[src/rtl/psram_burst_writer_if.sv]
// psram_burst_writer_if: upstream write port plus PSRAM driver port; slave = writer side, master = upstream/driver side
interface psram_burst_writer_if;
   logic        in_valid;
   logic        in_ready;
   logic [23:0] in_address;
   logic [7:0]  in_data;
   logic        flush;
   logic        psram_ready;
   logic        psram_enable;
   logic        psram_rw;
   logic        psram_set_address;
   logic [23:0] psram_address;
   logic        psram_next_byte_needed;
   logic        psram_write_data;
   logic [7:0]  psram_data;
   logic [15:0] bursts_issued;
   logic        overflow_flag;
   modport slave (
      input  in_valid, in_address, in_data, flush, psram_ready, psram_next_byte_needed,
      output in_ready, psram_enable, psram_rw, psram_set_address, psram_address,
             psram_write_data, psram_data, bursts_issued, overflow_flag
   );
   modport master (
      output in_valid, in_address, in_data, flush, psram_ready, psram_next_byte_needed,
      input  in_ready, psram_enable, psram_rw, psram_set_address, psram_address,
             psram_write_data, psram_data, bursts_issued, overflow_flag
   );
endinterface

[src/rtl/psram_burst_writer.sv]
// psram_burst_writer: FIFO-buffers (address, byte) writes and streams contiguous runs as PSRAM write bursts; ports sysclk, reset, bus (psram_burst_writer_if.slave)
module psram_burst_writer #(
   parameter int FIFO_DEPTH  = 16,
   parameter int MAX_BURST   = 32,
   parameter int GAP_TIMEOUT = 8
) (
   input logic                 sysclk,
   input logic                 reset,
   psram_burst_writer_if.slave bus
);
   localparam int AW = $clog2(FIFO_DEPTH);
   localparam int BW = $clog2(MAX_BURST + 1);
   localparam int GW = $clog2(GAP_TIMEOUT + 1);
   typedef enum logic [2:0] {IDLE, SET_ADDR, WAIT_REQ, WAIT_GAP, CLOSE} state_t;
   state_t state, state_nxt;
   logic [23:0] fifo_addr [FIFO_DEPTH];
   logic [7:0]  fifo_data [FIFO_DEPTH];
   logic [AW-1:0] wr_ptr, rd_ptr;
   logic [AW:0] count, count_nxt;
   logic rdy, push, empty, start, flush_lat, flush_pend, contig, serve, page_end;
   logic [23:0] next_addr, head_addr, address;
   logic [7:0] head_data, data_r;
   logic [BW-1:0] burst_count;
   logic [GW-1:0] gap_count;
   logic [15:0] bursts;
   logic wd_r, ovf, enable, set_address;
   assign empty      = count == '0;
   assign push       = bus.in_valid && rdy;
   assign count_nxt  = count + (AW+1)'(push) - (AW+1)'(serve);
   assign head_addr  = fifo_addr[rd_ptr];
   assign head_data  = fifo_data[rd_ptr];
   assign start      = state == IDLE && !empty && bus.psram_ready;
   assign flush_pend = flush_lat || bus.flush;
   assign contig     = !empty && head_addr == next_addr && burst_count < BW'(MAX_BURST) && !flush_pend;
   // WAIT_GAP already holds an accepted request, so it serves without a new pulse
   assign serve      = contig && ((state == WAIT_REQ && bus.psram_next_byte_needed) || state == WAIT_GAP);
   assign page_end   = next_addr[9:0] == 10'h3FF;
   always_ff @(posedge sysclk or posedge reset) begin
      if (reset) state <= IDLE;
      else state <= state_nxt;
   end
   always_comb begin
      state_nxt = state;
      case (state)
         IDLE:     state_nxt = start ? SET_ADDR : IDLE;
         SET_ADDR: state_nxt = WAIT_REQ;
         WAIT_REQ: if (bus.psram_next_byte_needed)
                      state_nxt = serve ? (page_end ? CLOSE : WAIT_REQ) :
                                  (empty && !flush_pend && burst_count < BW'(MAX_BURST)) ? WAIT_GAP : CLOSE;
         WAIT_GAP: state_nxt = serve ? (page_end ? CLOSE : WAIT_REQ) :
                               (!empty || flush_pend || gap_count == GW'(GAP_TIMEOUT - 1)) ? CLOSE : WAIT_GAP;
         CLOSE:    state_nxt = IDLE;
         default:  state_nxt = IDLE;
      endcase
   end
   always_comb begin
      enable      = state == SET_ADDR || state == WAIT_REQ || state == WAIT_GAP;
      set_address = state == SET_ADDR;
      address     = set_address ? next_addr : '0;
   end
   always_ff @(posedge sysclk) begin
      if (push) begin
         fifo_addr[wr_ptr] <= bus.in_address;
         fifo_data[wr_ptr] <= bus.in_data;
      end
   end
   always_ff @(posedge sysclk or posedge reset) begin
      if (reset) begin
         wr_ptr      <= '0;
         rd_ptr      <= '0;
         count       <= '0;
         rdy         <= 1'b0;
         next_addr   <= '0;
         burst_count <= '0;
         gap_count   <= '0;
         flush_lat   <= 1'b0;
         data_r      <= '0;
         wd_r        <= 1'b0;
         bursts      <= '0;
         ovf         <= 1'b0;
      end else begin
         if (push) wr_ptr <= wr_ptr + AW'(1);
         if (serve) rd_ptr <= rd_ptr + AW'(1);
         count <= count_nxt;
         rdy   <= count_nxt != (AW+1)'(FIFO_DEPTH);
         if (start) next_addr <= head_addr;
         else if (serve) next_addr <= next_addr + 24'd1;
         if (set_address) begin
            burst_count <= '0;
            bursts      <= bursts + 16'd1;
         end else if (serve) burst_count <= burst_count + BW'(1);
         gap_count <= state == WAIT_GAP ? gap_count + GW'(1) : '0;
         // a flush seen while idle or just before returning to idle belongs to no burst
         flush_lat <= state != IDLE && state_nxt != CLOSE && flush_pend;
         if (serve) data_r <= head_data;
         wd_r <= serve;
         ovf  <= ovf || (bus.in_valid && !rdy);
      end
   end
   assign bus.in_ready          = rdy;
   assign bus.psram_enable      = enable;
   assign bus.psram_rw          = enable;
   assign bus.psram_set_address = set_address;
   assign bus.psram_address     = address;
   assign bus.psram_write_data  = wd_r;
   assign bus.psram_data        = data_r;
   assign bus.bursts_issued     = bursts;
   assign bus.overflow_flag     = ovf;
endmodule

[src/flat_wrapper.sv]
// flat-port wrapper written by rule: the top's interface ports become plain ports
module psram_burst_writer_flat 
#(
   parameter int FIFO_DEPTH  = 16,
   parameter int MAX_BURST   = 32,
   parameter int GAP_TIMEOUT = 8
)
  (sysclk, reset, bus_in_valid, bus_in_address, bus_in_data, bus_flush, bus_psram_ready, bus_psram_next_byte_needed, bus_in_ready, bus_psram_enable, bus_psram_rw, bus_psram_set_address, bus_psram_address, bus_psram_write_data, bus_psram_data, bus_bursts_issued, bus_overflow_flag);
  psram_burst_writer_if bus_i ();
  input logic sysclk;
  input logic reset;
  input wire logic [$bits(bus_i.in_valid)-1:0] bus_in_valid;
  input wire logic [$bits(bus_i.in_address)-1:0] bus_in_address;
  input wire logic [$bits(bus_i.in_data)-1:0] bus_in_data;
  input wire logic [$bits(bus_i.flush)-1:0] bus_flush;
  input wire logic [$bits(bus_i.psram_ready)-1:0] bus_psram_ready;
  input wire logic [$bits(bus_i.psram_next_byte_needed)-1:0] bus_psram_next_byte_needed;
  output wire logic [$bits(bus_i.in_ready)-1:0] bus_in_ready;
  output wire logic [$bits(bus_i.psram_enable)-1:0] bus_psram_enable;
  output wire logic [$bits(bus_i.psram_rw)-1:0] bus_psram_rw;
  output wire logic [$bits(bus_i.psram_set_address)-1:0] bus_psram_set_address;
  output wire logic [$bits(bus_i.psram_address)-1:0] bus_psram_address;
  output wire logic [$bits(bus_i.psram_write_data)-1:0] bus_psram_write_data;
  output wire logic [$bits(bus_i.psram_data)-1:0] bus_psram_data;
  output wire logic [$bits(bus_i.bursts_issued)-1:0] bus_bursts_issued;
  output wire logic [$bits(bus_i.overflow_flag)-1:0] bus_overflow_flag;
  assign bus_i.in_valid = bus_in_valid;
  assign bus_i.in_address = bus_in_address;
  assign bus_i.in_data = bus_in_data;
  assign bus_i.flush = bus_flush;
  assign bus_i.psram_ready = bus_psram_ready;
  assign bus_i.psram_next_byte_needed = bus_psram_next_byte_needed;
  assign bus_in_ready = bus_i.in_ready;
  assign bus_psram_enable = bus_i.psram_enable;
  assign bus_psram_rw = bus_i.psram_rw;
  assign bus_psram_set_address = bus_i.psram_set_address;
  assign bus_psram_address = bus_i.psram_address;
  assign bus_psram_write_data = bus_i.psram_write_data;
  assign bus_psram_data = bus_i.psram_data;
  assign bus_bursts_issued = bus_i.bursts_issued;
  assign bus_overflow_flag = bus_i.overflow_flag;
  psram_burst_writer #(.FIFO_DEPTH(FIFO_DEPTH), .MAX_BURST(MAX_BURST), .GAP_TIMEOUT(GAP_TIMEOUT)) u_core (.sysclk(sysclk), .reset(reset), .bus(bus_i));
endmodule
[config.mk]
export PLATFORM = ihp-sg13g2
export DESIGN_NAME = psram_burst_writer_flat
export DESIGN_NICKNAME = d
export VERILOG_FILES = /design/src/rtl/psram_burst_writer_if.sv /design/src/rtl/psram_burst_writer.sv /design/src/flat_wrapper.sv
export SDC_FILE = /design/constraint.sdc
export NUM_CORES = 1
export LEC_CHECK = 0
export BUFFER_PORTS_ARGS = -buffer_cell sg13g2_buf_2
export CORE_MARGIN = 17
export CORE_UTILIZATION = 53
export CTS_BUF_LIST = sg13g2_buf_8 sg13g2_buf_16
export CTS_CLUSTER_SIZE = 4
export DETAILED_ROUTE_END_ITERATION = 6
export PLACE_DENSITY_LB_ADDON = 0.08
export REMOVE_ABC_BUFFERS = 1
export SYNTH_ARGS = -nofsm -noshare
export SYNTH_HDL_FRONTEND = slang
export SYNTH_SLANG_ARGS = --single-unit
[constraint.sdc]
create_clock -name sysclk -period 3.4 [get_ports sysclk]
set_input_delay 0 -clock sysclk [delete_from_list [all_inputs] [get_ports sysclk]]
set_output_delay 0 -clock sysclk [all_outputs]
set_load 0.02 [all_outputs]
[ihp-sg13g2_excerpts/config.mk]
# Excerpt of ihp-sg13g2/config.mk
# A value set with ?= is a default, which the design's own settings replace.
export DONT_USE_CELLS += \
sg13g2_lgcp_1 \
sg13g2_sighold \
sg13g2_slgcp_1 \
sg13g2_dfrbp_2
export CORE_MARGIN ?= 17.5
export PLACE_DENSITY ?= 0.65
export MIN_ROUTING_LAYER    ?= Metal2
export MAX_ROUTING_LAYER    ?= Metal5
[ihp-sg13g2_excerpts/tech.lef]
# Excerpt of ihp-sg13g2/lef/sg13g2_tech.lef
LAYER Metal1
  TYPE ROUTING ;
  DIRECTION HORIZONTAL ;
  PITCH 0.42 ;
  WIDTH 0.16 ;
END Metal1
LAYER Metal2
  TYPE ROUTING ;
  DIRECTION VERTICAL ;
  PITCH 0.48 ;
  WIDTH 0.20 ;
END Metal2
LAYER Metal3
  TYPE ROUTING ;
  DIRECTION HORIZONTAL ;
  PITCH 0.42 ;
  WIDTH 0.20 ;
END Metal3
LAYER Metal4
  TYPE ROUTING ;
  DIRECTION VERTICAL ;
  PITCH 0.48 ;
  WIDTH 0.20 ;
END Metal4
LAYER Metal5
  TYPE ROUTING ;
  DIRECTION HORIZONTAL ;
  PITCH 0.42 ;
  WIDTH 0.20 ;
END Metal5
# Excerpt of ihp-sg13g2/lef/sg13g2_stdcell.lef
SITE CoreSite
  CLASS CORE ;
  SIZE 0.48 BY 3.78 ;
END CoreSite
[ihp-sg13g2_excerpts/setRC.tcl]
# Excerpt of ihp-sg13g2/setRC.tcl
# kohm/um and pF/um, for estimates until the routed wires are extracted.
set_layer_rc -layer Metal2 -resistance 2.53519E-03 -capacitance 1.69121E-04
set_layer_rc -layer Metal3 -resistance 1.54329E-03 -capacitance 1.82832E-04
set_layer_rc -layer Metal4 -resistance 6.31424E-04 -capacitance 1.66454E-04
set_layer_rc -layer Metal5 -resistance 6.84051E-04 -capacitance 8.57431E-05
set_wire_rc -signal -resistance 2.07259E-03 -capacitance 1.73072E-04
set_wire_rc -clock -resistance 2.48603E-03 -capacitance 1.44812E-04
[ihp-sg13g2_excerpts/cells.lib]
/* Excerpt of the cell library that the flow read, with its values unchanged. Cells: for some kinds
   of gate, the type with the most instances after synthesis of run 1. Some cells of the worst setup
   path after synthesis of run 1 are included. Some of that path's arcs have their delay table, with
   only the index points near the path's slews and loads. Of an arc's conditions, only those that
   set its delay on the path are kept. Other cells, attributes and tables are omitted. */
/* ihp-sg13g2/lib/sg13g2_stdcell_typ_1p20V_25C.lib */
library (sg13g2_stdcell_typ_1p20V_25C) {
  delay_model : table_lookup;
  capacitive_load_unit (1,pf);
  leakage_power_unit : "1pW";
  time_unit : "1ns";
  voltage_unit : "1V";
  input_threshold_pct_fall : 50;
  input_threshold_pct_rise : 50;
  nom_temperature : 25;
  nom_voltage : 1.2;
  output_threshold_pct_fall : 50;
  output_threshold_pct_rise : 50;
  slew_lower_threshold_pct_fall : 20;
  slew_lower_threshold_pct_rise : 20;
  slew_upper_threshold_pct_fall : 80;
  slew_upper_threshold_pct_rise : 80;
  operating_conditions (sg13g2_stdcell_typ_1p20V_25C) {
    process : 1;
    temperature : 25;
    voltage : 1.2;
  }
  lu_table_template (TIMING_DELAY_7x7ds1) {
    variable_1 : input_net_transition;
    variable_2 : total_output_net_capacitance;
  }
  cell (sg13g2_a21oi_2) {
    area : 14.5152;
    pin (Y) {
      direction : "output";
      function : "!((A1*A2)+B1)";
      max_capacitance : 0.6;
      timing () {
        related_pin : "B1";
        timing_sense : negative_unate;
        timing_type : combinational;
        when : "(A1 * !A2)";
        cell_fall (TIMING_DELAY_7x7ds1) {
          index_1 ("0.0966, 0.174");
          index_2 ("0.001, 0.0468");
          values ( \
            "0.0394624, 0.119988", \
            "0.0497939, 0.154382" \
          );
        }
      }
    }
    pin (A1) {
      direction : "input";
      capacitance : 0.00581304;
      rise_capacitance : 0.00575811;
      fall_capacitance : 0.00586796;
    }
    pin (A2) {
      direction : "input";
      capacitance : 0.00608028;
      rise_capacitance : 0.00617136;
      fall_capacitance : 0.0059892;
    }
    pin (B1) {
      direction : "input";
      capacitance : 0.00564011;
      rise_capacitance : 0.00578165;
      fall_capacitance : 0.00549856;
    }
  }
  cell (sg13g2_and4_2) {
    area : 16.3296;
    pin (X) {
      direction : "output";
      function : "(A*B*C*D)";
      max_capacitance : 0.6;
      timing () {
        related_pin : "C";
        timing_sense : positive_unate;
        timing_type : combinational;
        cell_rise (TIMING_DELAY_7x7ds1) {
          index_1 ("0.0186, 0.0966, 0.174");
          index_2 ("0.001, 0.0468");
          values ( \
            "0.164102, 0.26281", \
            "0.193103, 0.292539", \
            "0.216531, 0.317117" \
          );
        }
      }
    }
    pin (A) {
      direction : "input";
      capacitance : 0.00237367;
      rise_capacitance : 0.00236495;
      fall_capacitance : 0.0023824;
    }
    pin (B) {
      direction : "input";
      capacitance : 0.00249258;
      rise_capacitance : 0.00253172;
      fall_capacitance : 0.00245345;
    }
    pin (C) {
      direction : "input";
      capacitance : 0.00249039;
      rise_capacitance : 0.00253879;
      fall_capacitance : 0.00244199;
    }
    pin (D) {
      direction : "input";
      capacitance : 0.0024971;
      rise_capacitance : 0.00255491;
      fall_capacitance : 0.00243929;
    }
  }
  cell (sg13g2_buf_1) {
    area : 7.2576;
    cell_leakage_power : 110.317;
    pin (X) {
      direction : "output";
      function : "A";
      max_capacitance : 0.3;
    }
    pin (A) {
      direction : "input";
      capacitance : 0.00226339;
      rise_capacitance : 0.00229273;
      fall_capacitance : 0.00223405;
    }
  }
  cell (sg13g2_dfrbpq_1) {
    area : 48.9888;
    cell_leakage_power : 510.516;
    pin (Q) {
      direction : "output";
      function : "IQ";
      max_capacitance : 0.3;
    }
    pin (CLK) {
      direction : "input";
      capacitance : 0.00276968;
      rise_capacitance : 0.00296935;
      fall_capacitance : 0.00253673;
    }
    pin (D) {
      direction : "input";
      capacitance : 0.00141962;
      rise_capacitance : 0.00140953;
      fall_capacitance : 0.00142972;
    }
    pin (RESET_B) {
      direction : "input";
      capacitance : 0.00508666;
      rise_capacitance : 0.00509659;
      fall_capacitance : 0.00507838;
    }
    ff (IQ,IQN) {
      clear : "RESET_B'";
      clocked_on : "CLK";
      next_state : "D";
    }
  }
  cell (sg13g2_mux2_1) {
    area : 18.144;
    cell_leakage_power : 246.339;
    pin (X) {
      direction : "output";
      function : "(!S*A0)+(S*A1)";
      max_capacitance : 0.3;
    }
    pin (A0) {
      direction : "input";
      capacitance : 0.00278055;
      rise_capacitance : 0.00282301;
      fall_capacitance : 0.00273808;
    }
    pin (A1) {
      direction : "input";
      capacitance : 0.00288461;
      rise_capacitance : 0.0029269;
      fall_capacitance : 0.00284232;
    }
    pin (S) {
      direction : "input";
      capacitance : 0.00505031;
      rise_capacitance : 0.00509659;
      fall_capacitance : 0.00500403;
    }
  }
  cell (sg13g2_mux2_2) {
    area : 19.9584;
    pin (X) {
      direction : "output";
      function : "(!S*A0)+(S*A1)";
      max_capacitance : 0.6;
      timing () {
        related_pin : "A1";
        timing_sense : positive_unate;
        timing_type : combinational;
        cell_fall (TIMING_DELAY_7x7ds1) {
          index_1 ("0.0186, 0.0966");
          index_2 ("0.001, 0.0468");
          values ( \
            "0.117097, 0.20561", \
            "0.1503, 0.239162" \
          );
        }
      }
    }
    pin (A0) {
      direction : "input";
      capacitance : 0.00277208;
      rise_capacitance : 0.00281155;
      fall_capacitance : 0.0027326;
    }
    pin (A1) {
      direction : "input";
      capacitance : 0.00287527;
      rise_capacitance : 0.00291488;
      fall_capacitance : 0.00283566;
    }
    pin (S) {
      direction : "input";
      capacitance : 0.00504218;
      rise_capacitance : 0.0050886;
      fall_capacitance : 0.00499575;
    }
  }
  cell (sg13g2_nor2_1) {
    area : 7.2576;
    cell_leakage_power : 82.9235;
    pin (Y) {
      direction : "output";
      function : "!(A+B)";
      max_capacitance : 0.3;
    }
    pin (A) {
      direction : "input";
      capacitance : 0.00304068;
      rise_capacitance : 0.00301218;
      fall_capacitance : 0.00306918;
    }
    pin (B) {
      direction : "input";
      capacitance : 0.00291906;
      rise_capacitance : 0.00299277;
      fall_capacitance : 0.00284534;
    }
  }
  cell (sg13g2_nor4_2) {
    area : 21.7728;
    pin (Y) {
      direction : "output";
      function : "!(A+B+C+D)";
      max_capacitance : 0.6;
      timing () {
        related_pin : "B";
        timing_sense : negative_unate;
        timing_type : combinational;
        cell_rise (TIMING_DELAY_7x7ds1) {
          index_1 ("0.0186, 0.0966, 0.174");
          index_2 ("0.001, 0.0468");
          values ( \
            "0.106402, 0.381209", \
            "0.131772, 0.407908", \
            "0.148284, 0.429142" \
          );
        }
      }
    }
    pin (A) {
      direction : "input";
      capacitance : 0.00575888;
      rise_capacitance : 0.00569235;
      fall_capacitance : 0.0058254;
    }
    pin (B) {
      direction : "input";
      capacitance : 0.00571716;
      rise_capacitance : 0.00569981;
      fall_capacitance : 0.0057345;
    }
    pin (C) {
      direction : "input";
      capacitance : 0.00567206;
      rise_capacitance : 0.00570015;
      fall_capacitance : 0.00564397;
    }
    pin (D) {
      direction : "input";
      capacitance : 0.00553397;
      rise_capacitance : 0.00571868;
      fall_capacitance : 0.00534926;
    }
  }
  cell (sg13g2_xnor2_1) {
    area : 14.5152;
    cell_leakage_power : 194.767;
    pin (Y) {
      direction : "output";
      function : "!(A^B)";
      max_capacitance : 0.3;
    }
    pin (A) {
      direction : "input";
      capacitance : 0.00562179;
      rise_capacitance : 0.00565498;
      fall_capacitance : 0.0055886;
    }
    pin (B) {
      direction : "input";
      capacitance : 0.00508831;
      rise_capacitance : 0.00510961;
      fall_capacitance : 0.00506701;
    }
  }
}
# Cells and area after synthesis of run 1, for the excerpt's cell types
# synth_cell_usage
lib_cell	count	area_um2
mux2_1	613	11122.3
dfrbpq_1	590	28903.4
buf_1	184	1335.4
nor2_1	59	428.2
xnor2_1	57	827.4
nor4_2	5	108.9
and4_2	2	32.7
a21oi_2	2	29.0
mux2_2	1	20.0
other types (31)	591	10105.4
total	2104	52912.5

# Cell delays on the worst setup path before layout of run 1
# Ideal clock, no wire load.
# synth_path_start
path_kind	register -> register
launch_clock_arrival_ns	0.0000
# synth_path_arcs
lib_cell	arc	edges	input_slew_ns	fanout	load_pF	cell_delay_ns
dfrbpq_1	CLK -> Q	rise -> rise	0.0000	1	0.0173	0.1948
buf_16	A -> X	rise -> rise	0.0798	6	0.0740	0.1002
buf_16	A -> X	rise -> rise	0.0347	10	0.1002	0.0835
buf_16	A -> X	rise -> rise	0.0392	10	0.0651	0.0787
mux4_1	S0 -> X	rise -> fall	0.0309	1	0.0028	0.2077
mux2_2	A1 -> X	fall -> fall	0.0380	2	0.0078	0.1385
xor2_1	B -> X	fall -> fall	0.0440	1	0.0057	0.1041
nor4_2	B -> Y	fall -> rise	0.0579	1	0.0058	0.1479
a21oi_2	B1 -> Y	rise -> fall	0.1143	1	0.0058	0.0509
nor4_2	A -> Y	fall -> rise	0.0439	4	0.0108	0.1784
and4_2	D -> X	rise -> rise	0.1539	1	0.0173	0.2483
buf_16	A -> X	rise -> rise	0.0705	10	0.0776	0.0964
and4_2	C -> X	rise -> rise	0.0352	2	0.0078	0.1850
mux2_1	S -> X	rise -> fall	0.0514	1	0.0014	0.1539
# synth_path_end
arrival_time_ns	1.9682
required_time_ns	3.2782
path_slack_ns	1.3101

==> metrics.yaml, run 1 <==
status: "complete, but fails checks"
violations: "fanout limit"
wire_per_inst_um: 36.2
grt_usage: 0.115
slew_violations: 0
relSlewSlack: 0.552
yosys_warnings: 1
finalHoldViolations: 0
gr-total-overflow: 0
fmaxAchievable_mhz: 320
crit_type: "register to register"
route.detailed.drc: 0
postSynthAreaPerCell_um2: 25.1
grt_pass1_vias: 20200
ys_ff_latch: 590
syn_to_final_growth_pct: 26.3
synthCells: 2104
cp-end-kind: "register"
vias: 18500
worstPathMaxFanout: 8
yosys-top-cells-area: "dfrbpq_1 55%, mux2_1 21%, mux4_1 9.0%"
period_needed_ns: 3.13
place_ws_ns: 0.356
hp-class: "input pin to register"
cts.reportedPaths.clkPinSlew_ns: 0.02
ys.flop_type: "dfrbpq_1"
clockBufferDepth: 4
fin_util: 0.676
finalNonFillerCells: 2981
viasPerCell: 6.20
yosysUniqueCellTypes: 40
place_inst: 2732
diodes: 0
antenna_found_initial: 0
rows: 83
crit_required_ns: 3.67
cts_max_level: 5
portBuffers: 91
fin_nets: 3008
setup-violations-final: 0
drv_fanout: 1
coreArea_um2: 98900
num_io_pins: 92
cts_resized: 0
tap_cells: 0
power_density_nw_per_um2: 477
fin_crit_sh: 0.919
yosysSeqAreaShare: 0.546
die_area_um2: 122000
die_w_um: 350
grt_setup_unrepaired: "no"
synth_area_um2: 52900
worst_slew_pin_slew_ns: 1.12
fillCellCount: 4155
grt_max_degree: 17
start_util: 0.535
ir_drop_mv: 8.84
synth_most_common_cell: "mux2_1"
cts_tree: "built"
finalPower_mw: 31.9
reg2reg_depth: 13
drt-pass1-iter-count: 5
routabilityCongestion: 0.492
cts_sinks: 590
maxCapViolCount: 0
setup_ws_ns: 0.274
total_leakage_power_nw: 2620
ant_nets: 0
drive_above_1_share: 0.121
synth_top_area_share: 0.546
cpMaxStageDelayCell: "dlygate4sd3_1"
yosysTopAreaCell: "dfrbpq_1"
start_kind: "register"
holdWs_ns: 0.157
routed_wl_um: 108000
critPathMaxStageDelay_ns: 0.39
min_path_cells: 3
drt_iter0_markers: 918
cts_root_buffer: "buf_16"
cp_cell_sequence: "buf_1, buf_2, mux4_1, mux2_1, xnor2_1, a221oi_1, and4_1, and4_1, and4_2, buf_2, a21oi_2, nor3_1, dlygate4sd3_1"
dp_hpwl_um: 77900
grt_pass1_wl_um: 160000
synth_common_cells: "613 x mux2_1, 590 x dfrbpq_1, 184 x buf_1"
clock-skew-final_ns: 0.0153
cts_buffers: 197
dieHeight_um: 350
clk_latency_ns: 0.41
arrival_ns: 3.40
cells in the final DEF (no fill, tap or decap), types with 32 or more instances in the layout:
cell type	instances
inv_1	32
buf_1	234
mux2_1	613
xnor2_1	57
and2_1	49
buf_16	209
tiehi	512
o21ai_1	34
dlygate4sd3_1	39
nand2_1	48
nand3_1	43
dfrbpq_1	590
mux4_1	125
buf_2	125
nor2_1	59
flip-flops by register name, indices dropped and copies added (netlist names):
signal,flops
u_core.burst_count,6
u_core.bus.bursts_issued,16
u_core.bus.in_ready,1
u_core.bus.overflow_flag,1
u_core.bus.psram_data,8
u_core.bus.psram_write_data,1
u_core.count,5
u_core.fifo_addr,384
u_core.fifo_data,128
u_core.flush_lat,1
u_core.gap_count,4
u_core.next_addr,24
u_core.rd_ptr,4
u_core.state,3
u_core.wr_ptr,4
metrics by stage:
stage | TNS, ns | area (µm²)
after global routing | 0 | 66800
after CTS | 0 | 66800
after global placement | 0 | 56700
after detailed placement | 0 | 56700
final | 0 | 66800
after floorplan | -75.67 | 53800
layout make-up:
cell class	instances	area, µm²	area share
Inverter	36	207	0.00309
Sequential cell	590	28900	0.432
Clock buffer	209	9480	0.142
Clock inverter	1	7.26	0.000109
Timing Repair Buffer	407	3610	0.0540
Multi-Input combinational cell	1226	20900	0.313
Tie cell	512	3720	0.0556
power by group:
part / internal [mW] / total [mW] / switching (mW)
logic: 3.01 / 5.05 / 2.04
clock network: 8.90 / 12.0 / 3.05
registers: 13.7 / 14.9 / 1.22
total: 25.6 / 31.9 / 6.31
final timing paths:
kind / to / slack, ns / startpoint
max: u_core.flush_lat / 0.27 / u_core.rd_ptr[1]
min: u_core.fifo_data[1][1] / 0.16 / bus_in_data[1]
max reg2reg: u_core.flush_lat / 0.27 / u_core.rd_ptr[1]
min reg2reg: u_core.bus.overflow_flag / 0.28 / u_core.bus.overflow_flag
max in group asynchronous: u_core.gap_count[1] / 2.20 / reset
min in group asynchronous: u_core.bus.bursts_issued[8] / 0.29 / reset
worst max-delay path: cells and delay by family, from the launching register on:
| kind | cells | cell delay, ns |
|---|---|---|
| buffers and inverters | 4 | 1.13 |
| AND/OR/NAND/NOR | 4 | 0.76 |
| XOR/XNOR | 1 | 0.12 |
| AO/OA/AOI/OAI | 2 | 0.23 |
| multiplexers | 2 | 0.45 |
| flip-flops | 1 | 0.32 |
routing by layer:
layer	wire [µm]	track usage	part of all wire	vias up
Metal4	3260	0.00454	0.030	11
Metal3	49400	0.192	0.46	389
Metal1	-	-	-	9422
Metal5	87	0	0.00081	-
Metal2	55300	0.271	0.51	8656
timing repair:
| action | in CTS | in global routing |
|---|---|---|
| setup buffers | 0 | 0 |
| hold endpoints to repair | 377 | 0 |
| hold buffers | 39 | 0 |
cell families after synthesis:
family,after synthesis,share of synthesized area
AOI/OAI and AO/OA,99,0.0196
xor gates and xnor gates,73,0.0200
buffers and inverters,287,0.0582
DFF,590,0.546
muxes,739,0.301
other,1,0.000137
and+or+nand+nor,315,0.0552
Note: power is estimated with default switching activity, not from simulation.
==> run 2: changes to the inputs <==
--- a/config.mk
+++ b/config.mk
@@ -7,11 +7,13 @@
 export LEC_CHECK = 0
 export BUFFER_PORTS_ARGS = -buffer_cell sg13g2_buf_2
 export CORE_MARGIN = 17
-export CORE_UTILIZATION = 53
+export CORE_UTILIZATION = 60
 export CTS_BUF_LIST = sg13g2_buf_8 sg13g2_buf_16
 export CTS_CLUSTER_SIZE = 4
 export DETAILED_ROUTE_END_ITERATION = 6
+export HOLD_SLACK_MARGIN = 0.06
 export PLACE_DENSITY_LB_ADDON = 0.08
+export RECOVER_POWER = 50
 export REMOVE_ABC_BUFFERS = 1
 export SYNTH_ARGS = -nofsm -noshare
 export SYNTH_HDL_FRONTEND = slang
==> run 2 against run 1 <==
  * The flow still finishes with violations (fanout limit)
  * Worst hold slack worse by 0.0046 ns
  * Power about the same
  * Sequential power is essentially flat
  * Combinational power about the same
  * Die area shrank 11%
  * Register-to-register slack lost 0.02 ns
  * Via count up 1.6%
  * Critical endpoint unchanged
  * Largest power group unchanged
==> metrics.yaml, run 2 (synthesized netlist as in run 1, its figures left out) <==
status: "complete, but fails checks"
violations: "fanout limit"
fillCellCount: 3149
syn_to_final_growth_pct: 25.9
ir_drop_mv: 11.2
antenna_found_initial: 0
drt-pass1-iter-count: 4
regMostFlops: "u_core.fifo_addr"
drv_fanout: 1
largestRegisters: "u_core.fifo_addr (384), u_core.fifo_data (128), u_core.next_addr (24)"
critPathMaxStageDelay_ns: 0.39
die_w_um: 331
cpLargestDelayFamily: "buffers and inverters"
dieHeight_um: 331
start_util: 0.605
cts_tree: "built"
cts_buffers: 197
layout_commonest_cell: "mux2_1"
cts_max_level: 5
worstPathMaxFanout: 8
routed_wl_um: 107000
diodes: 0
coreArea_um2: 87500
grt_pass1_wl_um: 158000
clockBufferDepth: 4
num_io_pins: 92
holdWs_ns: 0.153
finalHoldViolations: 0
cp_cell_sequence: "buf_2, buf_2, buf_1, mux4_1, nand4_1, nand4_1, a221oi_1, and4_1, and4_1, and4_2, buf_1, a21oi_2, nor3_1, dlygate4sd3_1"
post-cts-setup-buffers: 0
portBuffers: 91
grt_setup_unrepaired: "no"
drt_iter0_markers: 1072
start_kind: "register"
drive_above_1_share: 0.0992
wl_metal4_um: 3200
cts_root_buffer: "buf_16"
largest_reg_flops: 384
setup-violations-final: 0
fin_nets: 3001
grt_max_degree: 17
fmaxAchievable_mhz: 318
fin_area_um2: 66600
crit_required_ns: 3.67
tap_cells: 0
ant_nets: 0
relSlewSlack: 0.358
grt_pass1_vias: 20000
vias: 18800
die_area_um2: 110000
fin_crit_sh: 0.925
route.detailed.drc: 0
maxCapViolCount: 0
metal3_length_um: 47900
power_density_nw_per_um2: 479
hp-class: "input pin to register"
slew_violations: 0
wire_per_inst_um: 35.8
mostFrequentLayoutCells: "613 x mux2_1, 590 x dfrbpq_1, 512 x tiehi"
rows: 78
wl_metal2_um: 55500
period_needed_ns: 3.14
routabilityCongestion: 0.484
cts_sinks: 590
clk_latency_ns: 0.41
grt_usage: 0.127
cts.reportedPaths.clkPinSlew_ns: 0.02
viasPerCell: 6.31
path_buf_inv: 5
cp-end-kind: "register"
gr-total-overflow: 0
postPlaceCellArea_um2: 56600
crit_type: "register to register"
dp_hpwl_um: 75900
cpMaxStageDelayCell: "dlygate4sd3_1"
clock-skew-final_ns: 0.0241
total_leakage_power_nw: 1940
arrival_ns: 3.42
worst_slew_pin_slew_ns: 1.61
[run 2: cell count changes in the layout (fill, tap and decap cells not counted)]
cell,delta
buf_8,-1
buf_4,-7
nor2_2,-1
dlygate4sd3_1,-1
buf_1,+59
nor2_1,+1
buf_2,-57
[run 2: per-stage QoR]
stage                     setup TNS, ns  setup slack [ns]  power [mW]  cells  utilization
after floorplan                  -75.67             -1.67        18.4   2364            -
after global placement                0             0.550        19.6   2726        0.647
after detailed placement              0             0.406        19.8   2726        0.647
after CTS                             0             0.310        31.9   2974        0.763
after global routing                  0             0.134        32.9   2974        0.762
final                                 0             0.257        31.9   2974        0.762
[run 2: path summary, 6_finish.rpt]
kind                                               endpoint                        start  depth (start not counted)  slack (ns)
min in group asynchronous       u_core.bus.bursts_issued[5]                        reset                          3        0.38
worst min register to register  u_core.bus.bursts_issued[3]  u_core.bus.bursts_issued[3]                          1        0.29
worst max register to register             u_core.flush_lat             u_core.rd_ptr[1]                         14        0.26
worst max-delay path                       u_core.flush_lat             u_core.rd_ptr[1]                         14        0.26
max in group asynchronous                  u_core.rd_ptr[3]                        reset                          7        1.99
worst min-delay path                 u_core.fifo_data[0][0]               bus_in_data[0]                          3        0.15
[run 2: cell type report]
cell class / instances / area [µm²] / area share
timing repair buffer: 400 / 3380 / 0.0507
tie: 512 / 3720 / 0.0558
clock buffer: 209 / 9480 / 0.142
multi-input combinational: 1226 / 20900 / 0.314
inverter: 36 / 207 / 0.00311
sequential: 590 / 28900 / 0.434
clock inverter: 1 / 7.26 / 0.000109
[run 2: worst min-delay path, stage by stage]
cell and delay, ns:
dlygate4sd3_1 0.34, buf_2 0.07, mux2_1 0.08
[run 2: metal layers]
layer | GRT usage | up-vias | share of wire
Metal4 | 0.00260 | 6 | 0.030
Metal1 | - | 9417 | -
Metal5 | 0 | - | 0.00038
Metal2 | 0.308 | 8925 | 0.52
Metal3 | 0.206 | 419 | 0.45
[run 2: timing repair]
item,4_1_cts,5_1_grt
hold buffers,38,0
gates resized for setup,0,0
endpoints found under the hold margin,369,0
[run 2: power by group]
part | total, mW | internal, mW | switching (mW)
clock network | 11.9 | 8.90 | 3.04
registers | 14.9 | 13.7 | 1.27
logic | 5.02 | 2.98 | 2.04
total | 31.9 | 25.5 | 6.35
==> run 3: changes to the inputs <==
--- a/config.mk
+++ b/config.mk
@@ -5,12 +5,12 @@
 export SDC_FILE = /design/constraint.sdc
 export NUM_CORES = 1
 export LEC_CHECK = 0
-export BUFFER_PORTS_ARGS = -buffer_cell sg13g2_buf_2
 export CORE_MARGIN = 17
 export CORE_UTILIZATION = 60
 export CTS_BUF_LIST = sg13g2_buf_8 sg13g2_buf_16
 export CTS_CLUSTER_SIZE = 4
 export DETAILED_ROUTE_END_ITERATION = 6
+export DONT_BUFFER_PORTS = 1
 export HOLD_SLACK_MARGIN = 0.06
 export PLACE_DENSITY_LB_ADDON = 0.08
 export RECOVER_POWER = 50
==> run 3 against run 2 <==
  * The run still ends with fanout limit unresolved
  * Cell count fell by 2.2%
  * Count of clock-buffer cells in the layout did not move
  * Via count fell by 0.87%
  * Cell area fell by 0.51%
  * Die area did not move
  * Combinational power fell by 1%
  * Non-clock buffer count fell by 65
  * Worst hold slack got worse by 0.017 ns
  * Maximum frequency fell by 1.1%
  * Sequential cell count did not move
  * Critical endpoint unchanged
  * Largest power group unchanged
==> metrics.yaml, run 3 (synthesized netlist as in run 1, its figures left out) <==
status: "complete, but fails checks"
violations: "fanout limit"
regMostFlops: "u_core.fifo_addr"
grt_setup_unrepaired: "no"
drt-pass1-iter-count: 7
dp_hpwl_um: 74300
fin_util: 0.758
setup-violations-final: 0
wire_per_inst_um: 37.1
reg2reg_from: "u_core.rd_ptr[3]"
rows: 78
worstPathMaxFanout: 8
period_needed_ns: 3.18
clock-skew-final_ns: 0.0416
fin_crit_sh: 0.935
num_io_pins: 92
drt_iter0_markers: 1097
cts_sinks: 590
crit_type: "register to register"
slew_violations: 0
setup_ws_ns: 0.223
finalPower_mw: 31.9
start_util: 0.605
grt_pass1_wl_um: 156000
vias: 18600
drive_above_1_share: 0.0904
layout_commonest_cell: "mux2_1"
regArea_um2: 28900
largest_reg_flops: 384
ff2ff_setup_slack_ns: 0.22
tap_cells: 0
portBuffers: 0
relSlewSlack: 0.585
maxCapViolCount: 0
power_density_nw_per_um2: 481
cts_buffers: 197
total_leakage_power_nw: 1950
syn_to_final_growth_pct: 25.3
clk_latency_ns: 0.42
finalHoldViolations: 0
coreArea_um2: 87500
fillCellCount: 3164
grt_usage: 0.126
mostFrequentLayoutCells: "613 x mux2_1, 589 x dfrbpq_1, 512 x tiehi"
routabilityCongestion: 0.504
die_area_um2: 110000
routed_wl_um: 108000
ir_drop_mv: 5.30
clockBufferDepth: 4
place_ws_ns: 0.492
die_w_um: 331
grt_pass1_vias: 19400
start_kind: "register"
arrival_ns: 3.46
cts_max_level: 5
worst_slew_pin_slew_ns: 1.04
min-delay-start: "bus_in_address[9]"
cp-end-kind: "register"
cts.reportedPaths.clkPinSlew_ns: 0.02
gr-total-overflow: 0
ant_nets: 0
route.detailed.drc: 0
setup.worst_path.start: "u_core.rd_ptr[3]"
multiInputGateArea_um2: 20900
grt_max_degree: 17
diodes: 0
cts_root_buffer: "buf_16"
viasPerCell: 6.39
cts_tree: "built"
fmaxAchievable_mhz: 315
crit_required_ns: 3.68
largestRegisters: "u_core.fifo_addr (384), u_core.fifo_data (128), u_core.next_addr (24)"
drv_fanout: 1
dieHeight_um: 331
hp-class: "input pin to register"
fin_nets: 2936
holdWs_ns: 0.136
antenna_found_initial: 0
[run 3: cell types whose count changed in the layout (fill, tap and decap cells not counted)]
| cell | change |
|---|---|
| buf_2 | -43 |
| dlygate4sd3_1 | +11 |
| buf_4 | +6 |
| buf_8 | +4 |
| dfrbpq_2 | +1 |
| dfrbpq_1 | -1 |
| buf_1 | -43 |
[run 3: power by group]
group	switching, mW	internal (mW)
Combinational	2.02	2.95
Clock	3.06	8.90
Sequential	1.30	13.7
[run 3: worst paths after layout]
path	to	depth (start not counted)
max	u_core.flush_lat	14
min	u_core.fifo_addr[1][9]	2
max reg2reg	u_core.flush_lat	14
min reg2reg	u_core.gap_count[0]	1
max in group asynchronous	u_core.bus.psram_data[1]	5
min in group asynchronous	u_core.wr_ptr[3]	2
[run 3: worst max-delay path: stages, from the launching register on]
cell and delay, ns:
dfrbpq_1 0.27, buf_2 0.18, buf_1 0.16, buf_1 0.24, mux4_1 0.19, mux2_1 0.17, xnor2_1 0.11, nand4_1 0.22
a221oi_1 0.30, and4_2 0.31, buf_1 0.17, buf_1 0.19, a21oi_2 0.09, nor3_1 0.08, dlygate4sd3_1 0.38
[run 3: repair_timing]
item,in CTS,in global routing
hold buffers,38,11
setup buffers,0,3
endpoints found under the hold margin,539,11
gates resized for setup,0,4
endpoints found under the setup margin,0,1
[run 3: final cells by class]
class / instances / share of cell area
timing repair buffer: 335 / 0.0458
multi-input combinational: 1226 / 0.316
sequential: 590 / 0.436
tie: 512 / 0.0561
clock buffer: 209 / 0.143
inverter: 36 / 0.00312
clock inverter: 1 / 0.000110
[run 3: layer usage]
layer	wire, µm	track usage	up-vias	share of wire
Metal1	-	-	9276	-
Metal2	55300	0.301	8861	0.51
Metal3	48500	0.207	458	0.45
Metal4	3870	0.00469	8	0.036
Metal5	149	0.000629	-	0.0014
[run 3: per-stage QoR]
step                      cell area (µm²)  setup TNS (ns)  instances
after detailed placement            55500               0       2577
after global placement              55500               0       2577
after global routing                66300               0       2909
after CTS                           65600               0       2825
after floorplan                     53800          -75.67       2364
final                               66300               0       2909
